## config.mk

```make
export PLATFORM = asap7
export DESIGN_NAME = int_sqrt_seq
export DESIGN_NICKNAME = d
export VERILOG_FILES = /design/src/rtl/int_sqrt_seq.sv
export SDC_FILE = /design/constraint.sdc
export NUM_CORES = 1
export LEC_CHECK = 0
export ABC_AREA = 1
export BUFFER_PORTS_ARGS = -buffer_cell BUFx2_ASAP7_75t_R
export CAP_MARGIN = 30
export CORE_MARGIN = 1.5
export CORE_UTILIZATION = 30
export CORNER = WC
export DETAILED_ROUTE_END_ITERATION = 12
export GPL_TIMING_DRIVEN = 0
export REMOVE_ABC_BUFFERS = 1
export SLEW_MARGIN = 20
export SYNTH_ARGS = -nofsm -noshare
export SYNTH_HDL_FRONTEND = slang
export SYNTH_SLANG_ARGS = --single-unit
```

## constraint.sdc

```tcl
# times in ps, capacitances in fF
create_clock -name Clk -period 410 [get_ports Clk]
set_input_delay 20.5 -clock Clk [delete_from_list [all_inputs] [get_ports Clk]]
set_output_delay 20.5 -clock Clk [all_outputs]
set_load 2 [all_outputs]
```

## src/rtl/int_sqrt_seq.sv

```systemverilog
// Sequential radix-2 restoring integer square root: one root bit per clock, start/busy/done handshake.
// Optional round-to-nearest root output when INT_SQRT_ROUND_EN is defined.
module int_sqrt_seq #(
    parameter int W = 16
) (
    input  logic           Clk,
    input  logic           Reset,
    input  logic           start,
    input  logic [W-1:0]   X,
    output logic           busy,
    output logic           done,
    output logic [W/2-1:0] root,
    output logic [W/2:0]   rem
);
    localparam int RW  = W / 2;
    localparam int PRW = RW + 2;
    localparam int CW  = (RW > 2) ? $clog2(RW) : 1;

    typedef enum logic [1:0] {IDLE, CALC, DONE} state_t;

    state_t          state, state_nx;
    logic [W-1:0]    op;
    logic [PRW-1:0]  pr;
    logic [RW-1:0]   proot;
    logic [CW-1:0]   cnt;

    logic [PRW-1:0]  pr_sh, trial, pr_nx;
    logic            ge;
    logic [RW-1:0]   root_load;

`ifdef INT_SQRT_ROUND_EN
    // Remainder above the floor root means X sits past the midpoint (r+0.5)^2.
    function automatic logic [RW-1:0] round_root(input logic [RW-1:0] r,
                                                 input logic [RW:0]   rm);
        if ((rm > {1'b0, r}) && (r != {RW{1'b1}}))
            return r + 1'b1;
        return r;
    endfunction

    assign root_load = round_root(proot, pr[RW:0]);
`else
    assign root_load = proot;
`endif

    assign pr_sh = {pr[PRW-3:0], op[W-1:W-2]};
    assign trial = {proot, 2'b01};
    assign ge    = (pr_sh >= trial);
    assign pr_nx = ge ? (pr_sh - trial) : pr_sh;
    assign busy  = (state == CALC);

    always_comb begin
        state_nx = state;
        case (state)
            IDLE:    if (start) state_nx = CALC;
            CALC:    if (cnt == '0) state_nx = DONE;
            DONE:    state_nx = IDLE;
            default: state_nx = IDLE;
        endcase
    end

    always_ff @(posedge Clk or negedge Reset) begin
        if (!Reset) state <= IDLE;
        else        state <= state_nx;
    end

    always_ff @(posedge Clk or negedge Reset) begin
        if (!Reset) begin
            op    <= '0;
            pr    <= '0;
            proot <= '0;
            cnt   <= '0;
            root  <= '0;
            rem   <= '0;
            done  <= 1'b0;
        end else begin
            done <= 1'b0;
            case (state)
                IDLE: begin
                    if (start) begin
                        op    <= X;
                        pr    <= '0;
                        proot <= '0;
                        cnt   <= CW'(RW - 1);
                    end
                end
                CALC: begin
                    op    <= {op[W-3:0], 2'b00};
                    pr    <= pr_nx;
                    proot <= {proot[RW-2:0], ge};
                    if (cnt != '0) cnt <= cnt - 1'b1;
                end
                DONE: begin
                    root <= root_load;
                    rem  <= pr[RW:0];
                    done <= 1'b1;
                end
                default: ;
            endcase
        end
    end
endmodule

```

==> flow_metrics.tcl, run 1 <==
set metrics [dict create \
    cpLargestDelayFamily "flip-flops" \
    min_from "X[6]" \
    path_cells "BUFx3 -> XNOR2x1 -> NAND2x2 -> NOR2x1 -> INVx1 -> OAI21x1 -> BUFx6f -> AND2x4 -> OAI21x1" \
    p_leak_nw 560 \
    clock_sinks 56 \
    r2r_cells 9 \
    max_stage_delay_ps 109 \
    clockBufferDepth 2 \
    cts_tree "done" \
    ctsRootBufferMaster "BUFx4" \
    rsz0062_at_grt "true" \
    drc 0 \
    dieArea_um2 240 \
    place_congestion 0.509 \
    synth_seq_cells 56 \
    detailed_place_hpwl_um 628 \
    maxSlewViolCount 0 \
    crit_required_ps 470 \
    grt_pass1_vias 3093 \
    holdPathStages 4 \
    p_seq_share_pct 26.4 \
    wl_m3_um 434 \
    fmax_mhz 2460 \
    die_x_um 15.5 \
    num_rows 45 \
    ys_types 32 \
    start_util_pct 31.0 \
    postRouteAntennaNets 0 \
    wl_per_cell_um 1.50 \
    final_layout_size_suffix_gt1_share_pct 32.4 \
    critPathArrivalTime_ps 466 \
    viasPerCell 5.61 \
    area_delta_synth_final_pct 28.6 \
    fin_worst_skew_ps 6.13 \
    power_density_mw_per_mm2 16100 \
    slowest_stage "DFFASRHQNx1" \
    comb_power_share_pct 66.3 \
    cts-htree-levels 2 \
    dpl_worst_slack_ps -58.7 \
    intPower_uw 552 \
    wl_m2_um 345 \
    hold_class "primary input to flop" \
    min_period_ps 406 \
    syn_area_um2 46.7 \
    synthArstFlopShare_pct 100 \
    synthFlopType "DFFASRHQNx1" \
    core_area_um2 151 \
    die_h_um 15.5 \
    layout.nets 507 \
    ir_drop_uv 3550 \
    n_antenna_cell 0 \
    m4_wirelength_um 63 \
    worst_pin_slew_ps 143 \
    path_depth 9 \
    ios 38 \
    finalHoldViolCount 0 \
    vias 3240 \
    setup-violations-final 0 \
    setup_ws_ps 4.02 \
    status "completed" \
    grt_pass1_wl_um 1420 \
    critPathBufInv 3 \
    crit_top_cell "OAI21x1" \
    cts.clk_slew.worst_paths_ps 46 \
    end_kind "flop" \
    critical_path_class "flop to flop" \
    p_switching_uw 413 \
    sw_frac_of_total_pct 42.8 \
    portBuffers 37 \
    period_share_pct 99.0 \
    setup.worst_path.start "proot[4]" \
    synthesis.instances 342 \
    r2r-start "proot[4]" \
    critPathLaunchType "flop" \
    first_pass_iters 3 \
    p_clk_share_pct 7.3 \
    cts_buffers 5 \
    drtIter0Drc 103 \
    setup_tns_ps 0 \
    drv_cap 0 \
    worstPathMaxFanout 9 \
    clock_latency_ps 87 \
    drt-total-wl_um 865 \
    holdWs_ps 5.22 \
    grt_overflow 0 \
    synth_seq_area_share_pct 45.4 \
    yosysWarnings 1 \
    max_slew_margin_pct 55.3 \
    grt_start_max_net_pins 29 \
    avgSynthCellArea_um2 0.137 \
    grtUsageTotal_pct 4.47 \
]
## final timing paths
kind / to / slack [ps]
setup / recovery: pr[2] / 4
hold reg to reg: cnt[0] / 88
setup reg to reg: pr[2] / 4
max in group asynchronous: op[10] / 322
min in group asynchronous: root[5] / 10
hold / removal: op[6] / 5
## placed cells by master (no fill, tap or decap), types with 3 or more instances in the layout
cell type    instances
BUFx2               79
INVx1               59
DFFASRHQNx1         56
TIEHIx1             56
AO21x1              47
NOR2x1              30
OAI21x1             30
NAND2x1             20
OA21x2              16
BUFx3               10
AOI21x1              8
NAND2x2              7
INVx2                7
AO32x1               7
BUFx6f               7
XNOR2x1              6
BUFx4                5
INVx3                3
AOI22x1              3
XNOR2x2              3
BUFx4f               3
## what timing repair did
item / in CTS / in global routing
hold endpoints to repair: 72 / 0
endpoints found under the setup margin: 35 / 11
pin swaps: 5 / 10
setup buffers: 17 / 16
gates resized for setup: 7 / 1
hold buffers: 23 / 0
gates cloned: 0 / 0
## layout make-up
type,instances,area [µm²]
clock buffer,7,0.860
clock inverter,1,0.0729
fill,766,90.8
inverter,71,3.43
multi-input combinational,195,20.7
sequential,56,21.2
tap,90,2.62
tie,56,2.45
timing repair buffer,102,8.73
## worst min-delay path: cells and delay by family
family                 cells  cell delay [ps]
AO/OA/AOI/OAI              2               53
buffers and inverters      2               49
## synthesized netlist by cell type (6+ instances only)
cell / n / area, µm²
BUFx2: 14 / 1.02
INVx2: 7 / 0.408
NAND2x2: 7 / 1.02
NAND2x1: 20 / 1.75
INVx1: 60 / 2.62
DFFASRHQNx1: 56 / 21.2
AOI21x1: 8 / 0.933
NOR2x1: 31 / 2.71
XNOR2x1: 6 / 1.05
OA21x2: 16 / 1.63
AO21x1: 48 / 4.20
OAI21x1: 30 / 3.50
AO32x1: 7 / 0.816
## sequential cells by signal, indices dropped and copies added (netlist names)
| name | cells |
|---|---|
| done | 1 |
| rem | 9 |
| proot | 8 |
| state | 2 |
| root | 8 |
| cnt | 3 |
| op | 16 |
| pr | 9 |
## power groups by stage
| stage | sequential [mW] | clock (mW) | combinational [mW] |
|---|---|---|---|
| floorplan | 0.265 | 0 | 0.473 |
| global placement | 0.270 | 0 | 0.543 |
| detailed placement | 0.272 | 0 | 0.550 |
| CTS | 0.256 | 0.0723 | 0.610 |
| global route | 0.259 | 0.0760 | 0.675 |
| finish | 0.254 | 0.0707 | 0.640 |
## cells by family (layout without fill, tap and decap cells)
kind of cell,count (synthesis),in the layout,share of synthesized area [%]
AO/OA/AOI/OAI,116,116,25.9
XOR/XNOR,11,11,3.96
adder cells (fa/ha/maj),2,2,0.718
buffers and inverters,90,181,10.5
flip-flops,56,56,45.4
other,1,56,0.0936
AND/OR/NAND/NOR,66,66,13.4
## per-stage QoR
step	std cells	utilization, %	cell area, µm²	total power [mW]
floorplan	378	-	47.6	0.738
global placement	505	35.1	52.9	0.813
detailed placement	514	36.1	54.4	0.822
CTS	562	38.9	58.8	0.939
global route	578	39.8	60.1	1.01
finish	578	39.8	60.1	0.965
## metal layers
layer  track usage (%)  part of all wire [%]
M7                   0                     0
M6                   0                     0
M5                1.18                   2.5
M4                1.48                   7.3
M3                9.25                    50
M2                9.74                    40
Power figures use the tool's default switching activity.
==> run 2, diff against run 1 <==
==> constraint.sdc (replaced) <==
# times in ps, capacitances in fF
create_clock -name Clk -period 450 [get_ports Clk]
set_input_delay 22.5 -clock Clk [delete_from_list [all_inputs] [get_ports Clk]]
set_output_delay 22.5 -clock Clk [all_outputs]
set_load 2 [all_outputs]
==> run 2 against run 1 <==
Net effect: combinational power fell by 18%; largest cell class unchanged; highest routed layer unchanged; total power fell by 14%; die area did not move; via count fell by 2.9%; first-iteration DRC count rose by 25%; sequential share of layout area rose by 1.3 points; count of clock-buffer cells in the layout did not move; hold slack improved by 2.2 ps; largest power group unchanged; clock skew rose by 0.16 ps; sequential power fell by 6%; utilization fell by 1.4 points.
==> flow_metrics.tcl, run 2 (same netlist as run 1, synthesis figures left out) <==
set metrics [dict create \
    status "completed" \
    layout.nets 482 \
    crit_required_ps 509 \
    drtIter0Drc 129 \
    vias 3147 \
    wl_per_cell_um 1.52 \
    power_density_mw_per_mm2 14300 \
    max_slew_margin_pct 52.5 \
    grtUsageTotal_pct 4.40 \
    grt_overflow 0 \
    die_x_um 15.5 \
    worstPathMaxFanout 5 \
    postRouteAntennaNets 0 \
    ir_drop_uv 3080 \
    critPathLaunchType "flop" \
    mostFrequentLayoutCells "63 x BUFx2, 59 x INVx1, 56 x DFFASRHQNx1, 56 x TIEHIx1, 47 x AO21x1" \
    reg_top3 "op (16), pr (9), rem (9)" \
    area_delta_synth_final_pct 24.0 \
    slowest_stage "DFFASRHQNx1" \
    fin_worst_skew_ps 6.29 \
    start_util_pct 31.0 \
    final_layout_size_suffix_gt1_share_pct 28.5 \
    regMostFlops "op" \
    clock_sinks 56 \
    final_common_cell "BUFx2" \
    worst_pin_slew_ps 152 \
    cpLargestDelayFamily "flip-flops" \
    end_kind "flop" \
    grt_pass1_vias 2995 \
    n_antenna_cell 0 \
    fmax_mhz 2330 \
    drt-total-wl_um 843 \
    p_leak_nw 523 \
    cts_tree "done" \
    viasPerCell 5.69 \
    min_period_ps 430 \
    critPathBufInv 1 \
    num_rows 45 \
    stdcell_area_um2 57.9 \
    cts-htree-levels 2 \
    die_h_um 15.5 \
    fill_cells 774 \
    maxSlewViolCount 0 \
    grt_start_max_net_pins 29 \
    critical_path_class "flop to flop" \
    place_congestion 0.509 \
    first_pass_iters 3 \
    ctsRootBufferMaster "BUFx4" \
    postPlaceCellArea_um2 54.4 \
    holdWs_ps 7.43 \
    drv_cap 0 \
    rsz0062_at_grt "true" \
    clockBufferDepth 2 \
    critPathArrivalTime_ps 488 \
    grt_pass1_wl_um 1390 \
    drc 0 \
    detailed_place_hpwl_um 628 \
    clock_latency_ps 87 \
    setup-violations-final 0 \
    ios 38 \
    hold_class "primary input to flop" \
    finalHoldViolCount 0 \
    cts_buffers 5 \
    core_area_um2 151 \
    max_stage_delay_ps 138 \
    dieArea_um2 240 \
    portBuffers 37 \
    period_share_pct 95.5 \
    path_cells "NAND2x2 -> FAx1 -> INVx1 -> NAND2x1 -> NOR2x1 -> OAI21x1 -> XNOR2x2 -> NOR2x1 -> OAI21x1" \
    largest_reg_flops 16 \
    cts.clk_slew.worst_paths_ps 44 \
]
-- run 2: path summary, 6_finish.rpt --
path                       startpoint  endpoint  slack, ps  cells after the start
setup / recovery               op[14]     pr[7]         20                      9
hold / removal                   X[4]     op[4]          7                      4
setup reg to reg               op[14]     pr[7]         20                      9
hold reg to reg                cnt[0]    cnt[0]         88                      1
max in group asynchronous       Reset    op[10]        360                      5
min in group asynchronous       Reset   root[5]         12                      5
-- run 2: timing repair --
action | 4_1_cts | 5_1_grt
gates resized for setup | 3 | 1
pin swaps | 1 | 1
hold buffers | 23 | 0
setup buffers | 4 | 4
endpoints found under the setup margin | 26 | 21
hold endpoints to repair | 72 | 0
-- run 2: stage by stage --
stage / cells / power [mW] / utilization (%) / setup TNS, ps / setup WS (ps)
floorplan: 378 / 0.673 / - / -847 / -91.4
CTS: 549 / 0.826 / 38.1 / 0 / 0.649
global placement: 505 / 0.741 / 35.1 / -4182 / -217
detailed placement: 514 / 0.749 / 36.1 / -308 / -18.7
finish: 553 / 0.827 / 38.4 / 0 / 20.2
global route: 553 / 0.868 / 38.4 / -0.613 / -0.613
-- run 2: area by class of cell --
class                      count  area (µm²)  area share, %
timing repair buffer          77        6.72           11.6
tie                           56        2.45           4.23
inverter                      71        3.41           5.89
tap                           90        2.62           4.53
clock buffer                   7       0.860           1.49
multi-input combinational    195        20.6           35.5
sequential                    56        21.2           36.6
clock inverter                 1      0.0729          0.126
-- run 2: where the power goes --
group          internal, mW  leakage, nW  switching, mW
Clock                0.0283         15.9         0.0358
Combinational         0.242          376          0.283
Sequential            0.193          130         0.0444
-- run 2: routing by layer --
layer / routed length, µm / vias up / share of wire [%] / global-route usage, %
M7: 0 / - / 0 / 0
M6: 0 / 0 / 0 / 0
M1: - / 1248 / - / -
M5: 22 / 0 / 2.6 / 1.18
M4: 65 / 21 / 7.7 / 1.48
M2: 337 / 1750 / 40 / 9.62
M3: 418 / 128 / 50 / 9.04
-- run 2: worst min-delay path, stage by stage --
cell and delay [ps]:
BUFx2 23, BUFx2 26, AO21x1 29, OA21x2 23
==> run 3, diff against run 2 <==
--- a/config.mk
+++ b/config.mk
@@ -13,6 +13,7 @@
 export CORNER = WC
 export DETAILED_ROUTE_END_ITERATION = 12
 export GPL_TIMING_DRIVEN = 0
+export PLACE_DENSITY_LB_ADDON = 0.12
 export REMOVE_ABC_BUFFERS = 1
 export SLEW_MARGIN = 20
 export SYNTH_ARGS = -nofsm -noshare
==> run 3 against run 2 <==
Net effect: final cell count is 2.9% higher; register-to-register slack hardly changed; utilization is 0.63 points higher; largest power group unchanged.
==> flow_metrics.tcl, run 3 (same netlist as run 1, synthesis figures left out) <==
set metrics [dict create \
    status "completed" \
    cts_tree "done" \
    p_seq_share_pct 28.1 \
    holdPathStages 4 \
    period_share_pct 95.2 \
    hold_class "primary input to flop" \
    final_cell_count_no_fill 569 \
    clockBufferDepth 2 \
    grtUsageTotal_pct 4.67 \
    min_from "X[12]" \
    drc 0 \
    wl_per_cell_um 1.59 \
    die_x_um 15.5 \
    grt_overflow 0 \
    worstPathMaxFanout 5 \
    maxSlewViolCount 0 \
    critPathArrivalTime_ps 491 \
    n_antenna_cell 0 \
    vias 3211 \
    whs_endpoint "op[12]" \
    num_rows 45 \
    clock_sinks 56 \
    drt-total-wl_um 907 \
    postRouteAntennaNets 0 \
    sw_frac_of_total_pct 43.9 \
    max_slew_margin_pct 60.3 \
    finalPower_uw 837 \
    mostFrequentLayoutCells "79 x BUFx2, 59 x INVx1, 56 x DFFASRHQNx1, 56 x TIEHIx1, 47 x AO21x1" \
    ir_drop_uv 2660 \
    grt_start_max_net_pins 29 \
    placedCellCount 513 \
    end_kind "flop" \
    p_switching_uw 368 \
    critical_path_class "flop to flop" \
    detailed_place_hpwl_um 646 \
    rsz0062_at_grt "false" \
    min_period_ps 429 \
    core_area_um2 151 \
    ctsRootBufferMaster "BUFx4" \
    stdcell_area_um2 58.9 \
    postPlaceCellArea_um2 54.2 \
    comb_power_share_pct 64.6 \
    crit_required_ps 512 \
    clock_latency_ps 89 \
    fill_cells 794 \
    fmax_mhz 2330 \
    p_clk_share_pct 7.3 \
    setup_tns_ps 0 \
    multi_input_area_um2 20.6 \
    regMostFlops "op" \
    setup_ws_ps 21.4 \
    rr_endpoint "pr[7]" \
    cts.clk_slew.worst_paths_ps 48 \
    place_congestion 0.493 \
    worst_pin_slew_ps 127 \
    drv_cap 0 \
    area_delta_synth_final_pct 26.0 \
    r2r-start "op[14]" \
    viasPerCell 5.64 \
    die_h_um 15.5 \
    reg_top3 "op (16), pr (9), rem (9)" \
    largest_reg_flops 16 \
    final_common_cell "BUFx2" \
    regArea_um2 21.2 \
    dieArea_um2 240 \
    layout.nets 498 \
    finalHoldViolCount 0 \
    r2r_cells 9 \
    dpl_worst_slack_ps -31.3 \
    setup-violations-final 0 \
    portBuffers 37 \
    drtIter0Drc 54 \
    grt_pass1_wl_um 1460 \
    intPower_uw 469 \
    start_util_pct 31.0 \
    power_density_mw_per_mm2 14200 \
    ff2ff_setup_slack_ps 21 \
    cts-htree-levels 2 \
    critPathLaunchType "flop" \
    ios 38 \
    cts_buffers 5 \
    grt_pass1_vias 2954 \
    final_layout_size_suffix_gt1_share_pct 30.9 \
    p_leak_nw 532 \
    fin_worst_skew_ps 7.63 \
    first_pass_iters 2 \
]
run 3: worst max-delay path: stages (launching register included):
cell and delay [ps]:
DFFASRHQNx1 139, NAND2x2 40, FAx1 32, INVx1 27
NAND2x1 25, NOR2x1 32, OAI21x1 21, XNOR2x2 48
NOR2x1 17, OAI21x1 18
run 3: repair_timing:
| item | in CTS | in global routing |
|---|---|---|
| hold buffers | 25 | 11 |
| endpoints found under the hold margin | 54 | 11 |
| gates resized for setup | 3 | 1 |
| setup endpoints to repair | 27 | 24 |
| setup buffers | 4 | 8 |
| pin swaps | 1 | 2 |
run 3: cell type report:
class / count / area share [%]
Inverter: 71 / 5.79
Clock inverter: 1 / 0.149
Multi-Input combinational cell: 195 / 34.9
Tap cell: 90 / 4.46
Clock buffer: 7 / 1.29
Tie cell: 56 / 4.16
Timing Repair Buffer: 93 / 13.2
Sequential cell: 56 / 36.1
run 3: through the flow:
| stage | util, % | hold slack [ps] |
|---|---|---|
| floorplan | - | -5.75 |
| global placement | 35.1 | 60.0 |
| detailed placement | 35.9 | 38.7 |
| CTS | 38.0 | 0.190 |
| global route | 39.0 | 0.543 |
| finish | 39.0 | 4.50 |
run 3: layer usage:
layer / vias to the layer above / global-route usage (%) / wire [µm]
M2: 1816 / 10.7 / 393
M7: - / 0 / 0
M4: 19 / 1.61 / 51
M6: 0 / 0 / 0
M1: 1280 / - / -
M5: 0 / 1.41 / 20
M3: 96 / 9.07 / 441
run 3: how the worst max path moves through the flow:
stage | startpoint | to
after floorplan | state[1] | pr[7]
after global placement | state[1] | pr[7]
after detailed placement | proot[1] | pr[5]
after CTS | state[0] | busy
after global routing | op[14] | pr[7]
final | op[14] | pr[7]
run 3: power by group through the flow:
stage               registers [mW]  logic, mW  clock network (mW)
floorplan                    0.242      0.431                   0
finish                       0.235      0.541              0.0611
CTS                          0.240      0.526              0.0635
detailed placement           0.247      0.505                   0
global route                 0.239      0.576              0.0669
global placement             0.247      0.501                   0
